[config.mk]
export PLATFORM = ihp-sg13g2
export DESIGN_NAME = fetch_sequencer
export DESIGN_NICKNAME = d
export VERILOG_FILES = /design/src/rtl/fetch_sequencer.sv
export SDC_FILE = /design/constraint.sdc
export NUM_CORES = 1
export LEC_CHECK = 0
export BUFFER_PORTS_ARGS = -buffer_cell sg13g2_buf_2
export CAP_MARGIN = 20
export CORE_MARGIN = 20
export CORE_UTILIZATION = 35
export DETAILED_ROUTE_END_ITERATION = 10
export SYNTH_ARGS = -nofsm -noshare
export SYNTH_HDL_FRONTEND = slang
export SYNTH_SLANG_ARGS = --single-unit
[constraint.sdc]
create_clock -name clk_i -period 1.1 [get_ports clk_i]
set_clock_uncertainty 0.05 [all_clocks]
set_input_delay 0.22 -clock clk_i [delete_from_list [all_inputs] [get_ports clk_i]]
set_output_delay 0.22 -clock clk_i [all_outputs]
set_load 0.01 [all_outputs]
[src/rtl/fetch_sequencer.sv]
// Multi-cycle fetch control: request, capture, classify, then one PC-update strobe per
// instruction. Also owns halt/fault detection and the retired-instruction count.
module fetch_sequencer #(
  parameter int unsigned MAX_WAIT = 15
) (
  input  logic        clk_i,
  input  logic        PCrst_i,
  output logic        imem_req_o,
  input  logic        imem_valid_i,
  input  logic [31:0] instr_i,
  output logic [31:0] instr_o,
  input  logic        br_taken_i,
  input  logic        stall_i,
  output logic        pc_en_o,
  output logic        BE_o,
  output logic        UJE_o,
  output logic        JALRE_o,
  output logic        reg_we_o,
  output logic        halt_o,
  output logic        fault_o,
  output logic [31:0] instret_o,
  output logic [2:0]  dbg_state_o
);

  // Handshake: imem_req_o stays high through FETCH and WAIT; an instruction is accepted
  // on any WAIT cycle where imem_valid_i is high, and instr_i is ignored otherwise.

  localparam logic [6:0] OP_REG    = 7'b0110011;
  localparam logic [6:0] OP_IMM    = 7'b0010011;
  localparam logic [6:0] OP_LOAD   = 7'b0000011;
  localparam logic [6:0] OP_STORE  = 7'b0100011;
  localparam logic [6:0] OP_LUI    = 7'b0110111;
  localparam logic [6:0] OP_AUIPC  = 7'b0010111;
  localparam logic [6:0] OP_BRANCH = 7'b1100011;
  localparam logic [6:0] OP_JAL    = 7'b1101111;
  localparam logic [6:0] OP_JALR   = 7'b1100111;
  localparam logic [6:0] OP_SYSTEM = 7'b1110011;
  localparam logic [7:0] LP_MAX_WAIT = 8'(MAX_WAIT);

  typedef enum logic [2:0] {
    S_IDLE   = 3'd0,
    S_FETCH  = 3'd1,
    S_WAIT   = 3'd2,
    S_DECODE = 3'd3,
    S_EXEC   = 3'd4,
    S_HALT   = 3'd5,
    S_FAULT  = 3'd6
  } state_t;

  state_t      r_state;
  state_t      w_next;
  logic [31:0] r_instr;
  logic [31:0] r_instret;
  logic [7:0]  r_wait_cnt;
  logic        r_halt;
  logic        r_fault;
  logic        w_capture;
  logic        w_clr_wait;
  logic        w_inc_wait;
  logic        w_legal;
  logic [7:0]  w_wait_inc;
  logic [6:0]  w_opcode;

  assign w_opcode   = r_instr[6:0];
  assign w_wait_inc = r_wait_cnt + 8'd1;

  always_comb begin
    w_legal = 1'b0;
    case (w_opcode)
      OP_REG, OP_IMM, OP_LOAD, OP_STORE, OP_LUI,
      OP_AUIPC, OP_BRANCH, OP_JAL, OP_JALR: w_legal = 1'b1;
      default:                              w_legal = 1'b0;
    endcase
  end

  always_ff @(posedge clk_i or negedge PCrst_i) begin
    if (!PCrst_i) begin
      r_state    <= S_IDLE;
      r_instr    <= 32'h0000_0013;
      r_instret  <= 32'd0;
      r_wait_cnt <= 8'd0;
      r_halt     <= 1'b0;
      r_fault    <= 1'b0;
    end else begin
      r_state <= w_next;
      if (w_capture) r_instr <= instr_i;
      if (w_clr_wait) r_wait_cnt <= 8'd0;
      else if (w_inc_wait) r_wait_cnt <= w_wait_inc;
      if (pc_en_o) r_instret <= r_instret + 32'd1;
      if (w_next == S_HALT) r_halt <= 1'b1;
      if (w_next == S_FAULT) r_fault <= 1'b1;
    end
  end

  always_comb begin
    w_next     = r_state;
    w_capture  = 1'b0;
    w_clr_wait = 1'b0;
    w_inc_wait = 1'b0;
    imem_req_o = 1'b0;
    pc_en_o    = 1'b0;
    BE_o       = 1'b0;
    UJE_o      = 1'b0;
    JALRE_o    = 1'b0;
    reg_we_o   = 1'b0;
    case (r_state)
      S_IDLE: w_next = S_FETCH;
      S_FETCH: begin
        imem_req_o = 1'b1;
        w_clr_wait = 1'b1;
        w_next     = S_WAIT;
      end
      S_WAIT: begin
        imem_req_o = 1'b1;
        // Valid beats a coincident timeout.
        if (imem_valid_i) begin
          w_capture = 1'b1;
          w_next    = S_DECODE;
        end else begin
          w_inc_wait = 1'b1;
          if (w_wait_inc == LP_MAX_WAIT) w_next = S_FAULT;
        end
      end
      S_DECODE: begin
        if (w_opcode == OP_SYSTEM) w_next = S_HALT;
        else if (w_legal)          w_next = S_EXEC;
        else                       w_next = S_FAULT;
      end
      S_EXEC: begin
        if (!stall_i) begin
          pc_en_o  = 1'b1;
          w_next   = S_FETCH;
          BE_o     = (w_opcode == OP_BRANCH) && br_taken_i;
          UJE_o    = (w_opcode == OP_JAL);
          JALRE_o  = (w_opcode == OP_JALR);
          reg_we_o = (w_opcode != OP_BRANCH) && (w_opcode != OP_STORE);
        end
      end
      S_HALT:  w_next = S_HALT;
      S_FAULT: w_next = S_FAULT;
      default: w_next = S_FAULT;
    endcase
  end

  assign instr_o     = r_instr;
  assign instret_o   = r_instret;
  assign halt_o      = r_halt;
  assign fault_o     = r_fault;
  assign dbg_state_o = r_state;

endmodule

==> After elaboration in Yosys (flattened, before gate mapping) <==
Cells that the tools add are included.
{ "totals": {"inputBits": 37, "register_bits": 77, "elab_cells": 59, "output_inout_bits": 75} }
{ "op_classes": {"eq_ne": 20, "n_mux": 25, "reduce_logical": 6, "addsub": 2} }
{ "op_table": {"columns": ["operator", "n"], "rows": [
  ["32-bit by 1-bit adder with 32-bit output (second input constant)", 1],
  ["7-bit equality test (second input constant)", 4],
  ["7-bit by 6-bit equality test with 1-bit output (second input constant)", 3],
  ["3-bit case mux with 6 select lines", 1],
  ["1-bit 2-to-1 mux", 17],
  ["8-bit 2-to-1 mux", 2],
  ["7-bit by 5-bit equality test with 1-bit output (second input constant)", 2],
  ["3-bit equality test (second input constant)", 4],
  ["3-bit 2-to-1 mux", 3],
  ["9-bit OR reduction", 1],
  ["8-bit by 1-bit adder with 8-bit output (second input constant)", 1],
  ["8-bit by 4-bit equality test with 1-bit output (second input constant)", 1],
  ["7-bit by 2-bit equality test with 1-bit output (second input constant)", 1],
  ["7-bit by 6-bit inequality test with 1-bit output (second input constant)", 1],
  ["7-bit inequality test (second input constant)", 1],
  ["3-bit by 2-bit equality test with 1-bit output (second input constant)", 2],
  ["2-bit 2-to-1 mux", 2],
  ["3-bit by 1-bit equality test with 1-bit output (second input constant)", 1],
  ["3-bit zero test", 1],
  ["1-bit logical AND", 2],
  ["2-bit nonzero test", 1],
  ["2-bit OR reduction", 1]
]} }

==> Depth between registers and ports, before layout <==
Gate-level depths: netlist of the first run.
{ "logic_depth": {"ltp_word": 7, "depth_mapped": 7, "mapped_depth_nobuf": 4} }

==> Least setup slack after synthesis of the first run <==
No wires, ideal clock.
{ "synth_timing": {"kind": "register to output", "startpoint": "register r_state[2] (netlist: dbg_state_o[2])", "endpoint": "output port JALRE_o", "arrival_ns": 0.875, "path_stages_with_launch": 6, "required_ns": 0.830, "slack_ns": -0.045, "path_buffers": 1, "cell_sequence": "dfrbpq_1 > nor2b_2 > and2_1 > buf_2 > nand4_1 > nor2_1"} }
{ "synth_via": {"elab_chain_cells": 2} }
{ "synth_rtl": {"columns": ["item", "line", "rtl"], "rows": [
  ["start, declared", "50", "state_t r_state;"],
  ["start signal, assigned", "85", "r_state <= w_next;"],
  ["3-bit equality test", "106", "case (r_state)"],
  ["1-bit 2-to-1 mux", "106", null],
  ["end, declared", "17", "output logic JALRE_o,"]
]} }
Every way passes these cells.

==> Worst setup path in the final report of the first run <==
{ "layout_timing": {"startpoint": "register r_state[0] (netlist: dbg_state_o[0])", "endpoint": "output port BE_o"} }
{ "layout_via": {"elab_chain_cells": 2} }
{ "layout_rtl": {"columns": ["item", "line", "rtl"], "rows": [
  ["3-bit equality test", "106", null],
  ["1-bit 2-to-1 mux", "106", null],
  ["end, declared", "15", "output logic BE_o,"]
]} }
Every way passes these cells.

==> results of run 1 <==
[final timing paths]
kind / start / slack (ns) / endpoint
worst max register to register: instret_o[3] / -0.14 / instret_o[26]
worst max-delay path: dbg_state_o[0] / -0.25 / BE_o
min in group asynchronous: PCrst_i / 0.10 / instr_o[23]
max in group asynchronous: PCrst_i / 0.61 / instret_o[4]
worst min-delay path: instr_i[5] / 0.03 / instr_o[5]
worst min register to register: halt_o / 0.23 / halt_o
[power groups by stage]
stage               combinational (mW)  sequential (mW)  clock (mW)
floorplan                        0.958             5.30           0
global placement                  2.11             5.15           0
detailed placement                2.13             5.17           0
CTS                               2.21             5.14        2.06
global route                      2.43             5.20        2.18
finish                            2.22             5.13        2.01
[layer usage]
layer   GRT usage (%)  up-vias
Metal3          9.674       17
Metal4              0        0
Metal1              -     1587
Metal2          15.76     1313
Metal5              0        -
[area by class of cell]
| class | count | area [sq um] |
|---|---|---|
| fill | 1032 | 9074 |
| sequential | 77 | 3790 |
| multi-input combinational | 196 | 2535 |
| timing repair buffer | 213 | 2143 |
| clock buffer | 29 | 479.0 |
| inverter | 23 | 125.2 |
| clock inverter | 3 | 16.33 |
[cells by family (layout without fill, tap and decap cells)]
logic type | after synthesis | after routing | synth area share, %
xor+xnor | 37 | 37 | 8.076
buf+inv | 36 | 268 | 6.248
simple gates | 108 | 108 | 17.82
mux | 29 | 29 | 7.913
flops | 77 | 77 | 56.73
compound gates | 22 | 22 | 3.219
[state kept, by name, indices dropped and copies added, names as in the netlist]
name / count
instret_o: 32
halt_o: 1
instr_o: 32
fault_o: 1
r_wait_cnt: 8
dbg_state_o: 3
[worst max-delay path, cell delays in order (launching register included)]
cell	delay (ns)
dfrbpq_1	0.20
nor2_2	0.09
and2_1	0.12
buf_4	0.11
and4_1	0.15
buf_2	0.09
[stage by stage]
step                      cell area, sq um  total power, mW  TNS [ns]  hold WS [ns]
after floorplan                       6666            6.254         0        0.2300
after global placement                8216            7.265    -2.763        0.2241
after detailed placement              8216            7.297    -3.874        0.2237
after CTS                             8983            9.412    -3.128      0.007608
after global routing                  9088            9.807    -7.207      0.004047
final                                 9088            9.362    -3.046       0.02973
[layout by cell type (no fill, tap or decap), types with 9 or more instances in the layout]
cell / count
nor3_2: 11
inv_1: 26
nand2_1: 15
dfrbpq_2: 10
xor2_1: 23
and4_1: 10
buf_1: 72
nor4_2: 9
nand4_1: 9
o21ai_1: 10
mux2_1: 29
dfrbpq_1: 67
nor2_1: 17
xnor2_1: 14
buf_4: 9
buf_2: 125
buf_8: 30
[timing repair]
action / in CTS / in global routing
setup endpoints to repair: 51 / 65
resized for setup: 21 / 10
pin swaps: 4 / 4
setup buffers: 10 / 7
hold buffers: 4 / 1
hold endpoints to repair: 4 / 1
==> metrics.txt, run 1 <==
status=complete, but fails checks; violated checks=max-fanout violations, negative setup slack; Worst-Margin Slew=~0.21 ns; fmax=between 700 and 800 MHz; internal power=7.274 mW; Leak=between 600 and 700 nW; commonest cells in the netlist=dfrbpq_1 (77), mux2_1 (29), inv_1 (23), xor2_1 (23), nor2_1 (21); Synth Warn #=1; dpl cells=just under 500; per-cell routed wire length=roughly 27 um; Reg2Reg Depth=6; Post-Syn Instances=slightly above 300; Fin. Hold Viols=0; cell taking the most area after synthesis=dfrbpq_1; number of port buffers=roughly 110; CP Capture Type=output port; CTS Buffer Depth=2; clock sinks=77; DR WL Metal4=around 60 um; Worst Hold Path Cells=2; Worst Path Required=~0.83 ns; hpwl dp=11.28 mm; Clk Latency, worst-skew pair=approximately 0.33 ns; Metal2 WL=between 8 and 9 mm; Post-route DRC=0; Final WS setup=-0.2517 ns; Syn Area/Cell=21.52 sq um; initial core utilization=between 30 and 40%; die height=177.8 um; post-route ant nets=0; DRT iter0 DRCs=around 120; Pre-antenna DRT Iters=4; largest fanout on the critical path=6; vias in the first global route=3192; unrepaired setup endpoints after global routing=true; Die ar.=between 30000 and 40000 sq um; Synth Flop Type=dfrbpq_1; switching power=2.087 mW; final critical-path required period=between 1 and 1.5 ns; total gr overflow=0; Num CTS Buffers=17; hold crit path type=in -> reg; CP arrival=1.08 ns; GRT Util Overall=under 10%; max-slew violations=0; Worst VDD drop=0.007756 V; Metal3 routed WL=6.130 mm; WL final=about 14 mm; Combinational Power Share=23.7%; Slew headroom=between 90% and 100%; final-stage net count=~570; Seq pwr share=roughly 55%; Power Density=1030 nW/um^2; Vias=approximately 2900; final cycle utilization of the critical path=122.9%; sequential element share of the synthesized area=56.73%; CTS clock-pin slew for the worst setup and hold paths=about 0.030 ns; # IOs=roughly 110; top cells by area, synth=dfrbpq_1 (57%), mux2_1 (7.9%), xor2_1 (5.0%), xnor2_1 (3.1%), nor3_2 (2.7%); kind of critical path=reg -> out; Placer Congestion=about 0.53; max-cap violations=0; # rows=35; Final Util=roughly 50%; initial antenna violation count=0; Root Driver=buf_4; top cell type's share of synthesized area=56.73%; area of the mapped netlist=6650 sq um; Unique masters post-synth=32; clock power share=between 20% and 30%; via/cell ratio=roughly 5.4; final setup violation count=45; Sw Ratio=22.29%; ant diodes=0; global-route wire length before repair=approximately 22 mm; share of cells above drive strength 1=between 30 and 40%; flops & latches, synth=between 70 and 80; max-fanout violation count=1; non-filler instance count after layout=541; total core area=around 18000 sq um; CTS tree=built; worst slack, placed=-0.1644 ns; Worst Setup Start Kind=register; tap cells=0; H-tree depth=4; largest net degree at the start of global routing=17; Top Metal Used=Metal4; top-count cell post-synth=dfrbpq_1; Die Width=between 150 and 200 um; syn_nets=about 350; Area Overhead vs Synth=36.67%
Power figures use the tool's default switching activity.
==> inputs of run 2 (changes only) <==
--- a/config.mk
+++ b/config.mk
@@ -10,6 +10,7 @@
 export CORE_MARGIN = 20
 export CORE_UTILIZATION = 35
 export DETAILED_ROUTE_END_ITERATION = 10
+export MAX_ROUTING_LAYER = Metal4
 export SYNTH_ARGS = -nofsm -noshare
 export SYNTH_HDL_FRONTEND = slang
 export SYNTH_SLANG_ARGS = --single-unit
==> run 2 against run 1 <==
  * The flow still finishes with violations (max-fanout violations, negative setup slack)
  * Fmax about the same
  * Worst setup slack worse by 0.00094 ns
  * Clock power about the same
  * Sequential power about the same
  * Sequential cell count unchanged
  * First-iteration DRC count down 1.6%
  * Worst hold slack about the same
  * Power up 0.13%
  * Register-to-register slack about the same
  * Die area unchanged
  * Combinational power about the same
  * Final cell count unchanged
  * Largest power group unchanged
  * Highest routed layer unchanged
==> metrics.txt, run 2 (synthesized netlist as in run 1, its figures left out) <==
Area after DPL=8216 sq um (unchanged); hpwl dp=11.28 mm (unchanged); Worst Path Required=0.83 ns (about the same); Worst R2R Setup Slack=-0.15 ns (about the same); # IOs=112 (unchanged); Worst Setup Start Kind=register; tap cells=0 (unchanged); Leak=629.7 nW (about the same); area occupied by multi-input gates=2535 sq um (unchanged); max-cap violations=0 (unchanged); final instance area=9099 sq um (+0.12%); post-route ant nets=0 (unchanged); Worst VDD drop=0.007898 V (+1.8%); clock sinks=77 (unchanged); Clk Latency, worst-skew pair=0.33 ns (about the same); Slew headroom=91.65% (about the same); CP Capture Type=output port; initial antenna violation count=0 (unchanged); number of fill cells in the layout=1031 (-0.097%); Num CTS Buffers=17 (unchanged); final setup violation count=33 (-27%); Die Width=177.8 um (unchanged); worst r2r src=instret_o[3]; Area Overhead vs Synth=36.83%; Worst-Margin Slew=0.2094 ns (+0.0005162 ns); CTS Buffer Depth=2 (unchanged); vias in the first global route=3223 (+0.97%); Worst Hold Path Cells=2 (unchanged); most frequent cells in the layout=buf_2 (126), buf_1 (71), dfrbpq_1 (67), buf_8 (31), mux2_1 (29); fmax=739.3 MHz (about the same); kind of critical path=reg -> out; Fin. Hold Viols=0 (unchanged); final cycle utilization of the critical path=123.0% (about the same); total gr overflow=0 (unchanged); Final WS setup=-0.2526 ns (-0.0009430 ns); global-route wire length before repair=22.00 mm (+0.26%); dpl cells=488 (unchanged); commonest non-fill, non-tap cell in the layout=buf_2; H-tree depth=4 (unchanged); Vias=2918 (+0.034%); CTS clock-pin slew for the worst setup and hold paths=0.04 ns (about the same); hold crit path type=in -> reg; final-stage net count=565 (unchanged); number of port buffers=111 (unchanged); Sequential Area=3790 sq um (unchanged); violated checks=max-fanout violations, negative setup slack; final critical-path required period=1.353 ns (+0.0009430 ns); die height=177.8 um (unchanged); Power Density=1030 nW/um^2 (about the same); max-slew violations=0 (unchanged); via/cell ratio=5.394 (about the same); Post-route DRC=0 (unchanged); ant diodes=0 (unchanged); WL final=14.52 mm (+0.53%); share of cells above drive strength 1=38.63% (+0.18 points); CP arrival=1.08 ns (about the same); GRT Util Overall=8.585% (+2.4 points); CTS tree=built; DRT iter0 DRCs=120 (-1.6%); status=complete, but fails checks; Pre-antenna DRT Iters=4 (unchanged); largest net degree at the start of global routing=17 (unchanged); Root Driver=buf_4; unrepaired setup endpoints after global routing=true; max-fanout violation count=1 (unchanged); Die ar.=31630 sq um (unchanged); Reg2Reg Depth=6 (unchanged); Hold EP=instr_o[6]; per-cell routed wire length=26.83 um (+0.53%); Placer Congestion=0.6595 (+25%); Setup TNS=-2.759 ns (+0.2862 ns); hold_ws=0.02949 ns (-0.0002452 ns); # rows=35 (unchanged); total core area=18160 sq um (unchanged); largest fanout on the critical path=6 (unchanged); Final Power=9.374 mW (+0.13%); initial core utilization=36.61% (unchanged); RR Endpoint=instret_o[26]; Hold Crit Start=instr_i[6]; non-filler instance count after layout=541 (unchanged)
==> run 2: cell count changes in the layout (fill, tap and decap cells not counted) <==
cell	change
buf_8	+1
buf_2	+1
buf_4	-1
buf_1	-1
==> run 2: final cells by class <==
| type | instances | area share (%) |
|---|---|---|
| sequential | 77 | 41.65 |
| clock inverter | 3 | 0.1795 |
| timing repair buffer | 213 | 23.67 |
| clock buffer | 29 | 5.264 |
| multi-input combinational | 196 | 27.86 |
| inverter | 23 | 1.376 |
==> run 2: timing repair <==
action                                  4_1_cts  5_1_grt
hold buffers                                  4        1
endpoints found under the hold margin         4        1
endpoints found under the setup margin       51       65
pin swaps                                     4        4
gates resized for setup                      21       12
setup buffers                                10        7
==> run 2: worst max path at each step <==
stage | start | to | slack [ns] | depth (start not counted)
3_3_place_gp | stall_i | JALRE_o | -0.12 | 6
2_1_floorplan | instret_o[0] | instret_o[23] | 0.0007 | 6
4_1_cts | dbg_state_o[2] | BE_o | -0.28 | 5
3_5_place_dp | stall_i | instret_o[10] | -0.16 | 8
6_report | dbg_state_o[0] | BE_o | -0.25 | 5
5_1_grt | dbg_state_o[2] | JALRE_o | -0.35 | 6
==> run 2: stage by stage <==
step	utilization (%)	setup WS (ns)
after global placement	45.23	-0.1224
after detailed placement	45.23	-0.1644
after CTS	49.46	-0.2841
final	50.10	-0.2526
after floorplan	-	0.0006677
after global routing	50.10	-0.3510
==> run 2: report_power, final <==
group          internal (mW)  total, mW  switching [mW]
Sequential              4.83       5.14           0.302
Clock                   1.22       2.00           0.776
Combinational           1.23       2.24            1.01
Total                   7.29       9.37            2.09
==> run 2: routing by layer <==
layer   up-vias  global-route usage (%)  wire length (um)
Metal4        0                       0                36
Metal1     1588                       -                 -
Metal2     1318                   15.71              8350
Metal5        -                       -                 0
Metal3       12                   9.707              6129
==> run 2: worst max-delay path, cell delays in order, from the launching register on <==
cell and delay (ns):
dfrbpq_1 0.20, nor2_2 0.09, and2_1 0.12, buf_4 0.11
and4_1 0.15, buf_2 0.09
==> inputs of run 3 (changes only) <==
--- a/config.mk
+++ b/config.mk
@@ -10,7 +10,6 @@
 export CORE_MARGIN = 20
 export CORE_UTILIZATION = 35
 export DETAILED_ROUTE_END_ITERATION = 10
-export MAX_ROUTING_LAYER = Metal4
 export SYNTH_ARGS = -nofsm -noshare
 export SYNTH_HDL_FRONTEND = slang
 export SYNTH_SLANG_ARGS = --single-unit
==> constraint.sdc (replaced) <==
create_clock -name clk_i -period 1.1 [get_ports clk_i]
set_clock_uncertainty 0.05 [all_clocks]
set_input_delay 0.11 -clock clk_i [delete_from_list [all_inputs] [get_ports clk_i]]
set_output_delay 0.11 -clock clk_i [all_outputs]
set_load 0.01 [all_outputs]
==> run 3 against run 2 <==
  * The run still ends with max-fanout violations, negative setup slack unresolved
  * Sequential power is essentially flat
  * Die area unchanged
  * Final cell count grew 5.7%
  * Final area rose by 8.2%
  * Sequential share of layout area is 3.1 points lower
  * Critical endpoint is now UJE_o
  * Worst setup slack better by 0.094 ns
  * Wire length grew 2.2%
  * Largest cell class unchanged
  * Critical path type unchanged
  * Fmax increased by 7.4%
  * Non-clock buffer count increased by 31
  * Largest power group unchanged
==> metrics.txt, run 3 (synthesized netlist as in run 1, its figures left out) <==
status=complete, but fails checks; violated checks=max-fanout violations, negative setup slack; final cycle utilization of the critical path=114.4% (-8.5 points); Worst-Margin Slew=0.2278 ns (+0.01846 ns); post-route ant nets=0 (unchanged); Final WS setup=-0.1589 ns (+0.09368 ns); final critical-path required period=1.259 ns (-0.09368 ns); worst r2r src=dbg_state_o[2]; Fin. Hold Viols=0 (unchanged); Die Width=177.8 um (unchanged); Sw Ratio=22.01% (-0.25 points); Worst VDD drop=0.01045 V (+32%); crit path launch=instr_o[1]; clock sinks=77 (unchanged); hold_ws=0.08995 ns (+0.06047 ns); tap cells=0 (unchanged); max-fanout violation count=1 (unchanged); number of port buffers=111 (unchanged); CTS tree=built; share of cells above drive strength 1=36.89% (-1.7 points); Post-route DRC=0 (unchanged); ant diodes=0 (unchanged); initial antenna violation count=0 (unchanged); number of fill cells in the layout=964 (-6.5%); kind of critical path=reg -> out; most frequent cells in the layout=buf_2 (121), buf_1 (75), dfrbpq_1 (65), dlygate4sd3_1 (34); largest fanout on the critical path=2 (-4); hold crit path type=in -> reg; vias in the first global route=3205 (-0.56%); Seq pwr share=54.5% (-0.3 points); Power Density=965.0 nW/um^2 (-6.3%); global-route wire length before repair=21.75 mm (-1.1%); Area Overhead vs Synth=47.99%; DRT iter0 DRCs=103 (-14%); CTS clock-pin slew for the worst setup and hold paths=0.03 ns (about the same); Leak=605.4 nW (-3.8%); hpwl dp=11.33 mm (+0.41%); via/cell ratio=5.360 (-0.62%); Pre-antenna DRT Iters=4 (unchanged); switching power=2.090 mW (+0.20%); Combinational Power Share=24.6% (+0.8 points); GRT Util Overall=6.181% (-2.4 points); # rows=35 (unchanged); max-slew violations=0 (unchanged); Die ar.=31630 sq um (unchanged); largest net degree at the start of global routing=17 (unchanged); total gr overflow=0 (unchanged); unrepaired setup endpoints after global routing=true; final setup violation count=29 (-12%); WL final=14.84 mm (+2.2%); Vias=3066 (+5.1%); Slew headroom=90.91% (-0.74 points); Worst Path Required=0.94 ns (+0.11 ns); CP Capture Type=output port; final instance area=9841 sq um (+8.2%); CTS Buffer Depth=2 (unchanged); Worst Setup Start Kind=register; max-cap violations=0 (unchanged); clock power share=20.9% (-0.5 points); Num CTS Buffers=17 (unchanged); internal power=7.406 mW (+1.6%); # IOs=112 (unchanged); Clk Latency, worst-skew pair=0.33 ns (about the same); total core area=18160 sq um (unchanged); final-stage net count=596 (+5.5%); fmax=794.3 MHz (+7.4%); initial core utilization=36.61% (unchanged); per-cell routed wire length=25.95 um (-3.3%); Final Util=54.19% (+4.1 points); Hold Crit Start=stall_i; die height=177.8 um (unchanged); Root Driver=buf_4; CP arrival=1.10 ns (+0.02 ns); Area after DPL=8161 sq um (-0.66%); H-tree depth=4 (unchanged); Placer Congestion=0.5344 (-19%); commonest non-fill, non-tap cell in the layout=buf_2; Setup TNS=-1.981 ns (+0.7787 ns)
-- run 3: cell types whose count changed in the layout (fill, tap and decap cells not counted), sizes merged --
cell	previous run	this run
buf	237	239
dlygate4sd3	5	34
-- run 3: area by class of cell --
class	count	area (sq um)	share of cell area (%)
flip-flops and latches	77	3794	38.55
repair buffers	244	2883	29.30
multi-input cells	196	2538	25.79
clock buffers	29	479.0	4.867
inverters	23	130.6	1.327
clock inverters	3	16.33	0.1659
-- run 3: worst max-delay path: stages, from the launching register on --
cell,delay (ns)
dfrbpq_2,0.19
nor2_2,0.07
and3_1,0.14
nand4_1,0.17
nor2_1,0.09
buf_2,0.11
-- run 3: worst paths after layout --
kind	end	slack, ns	depth (start not counted)
max in group asynchronous	instret_o[14]	0.28	4
min in group asynchronous	instret_o[18]	0.35	2
worst min register to register	halt_o	0.23	2
worst min-delay path	dbg_state_o[2]	0.09	5
worst max register to register	instret_o[29]	-0.13	8
worst max-delay path	UJE_o	-0.16	5
-- run 3: power by group through the flow --
stage | registers (mW) | logic [mW] | clock network [mW]
2_1_floorplan | 5.29 | 0.958 | 0
3_3_place_gp | 5.16 | 2.09 | 0
3_5_place_dp | 5.18 | 2.12 | 0
5_1_grt | 5.24 | 2.54 | 2.15
4_1_cts | 5.15 | 2.25 | 2.04
6_report | 5.17 | 2.33 | 1.99
-- run 3: stage by stage --
| stage | total power, mW | setup slack, ns | instances |
|---|---|---|---|
| after floorplan | 6.250 | 0.0006677 | 309 |
| after global placement | 7.252 | -0.05471 | 480 |
| after detailed placement | 7.298 | -0.07619 | 482 |
| after CTS | 9.436 | -0.2289 | 552 |
| after global routing | 9.928 | -0.2901 | 572 |
| final | 9.497 | -0.1589 | 572 |
-- run 3: repair_timing --
item / CTS / global route
pin swaps: 5 / 25
resized for setup: 10 / 42
setup buffers: 4 / 22
setup endpoints to repair: 27 / 59
hold buffers: 34 / 0
endpoints found under the hold margin: 34 / 0
-- run 3: layer usage --
metal / up-vias / share of wire (%) / global-route usage [%] / wire length, um
Metal5: - / 0 / 0 / 0
Metal4: 0 / 0.54 / 0 / 80
Metal3: 22 / 42 / 9.419 / 6246
Metal2: 1402 / 57 / 16.08 / 8513
Metal1: 1642 / - / - / -
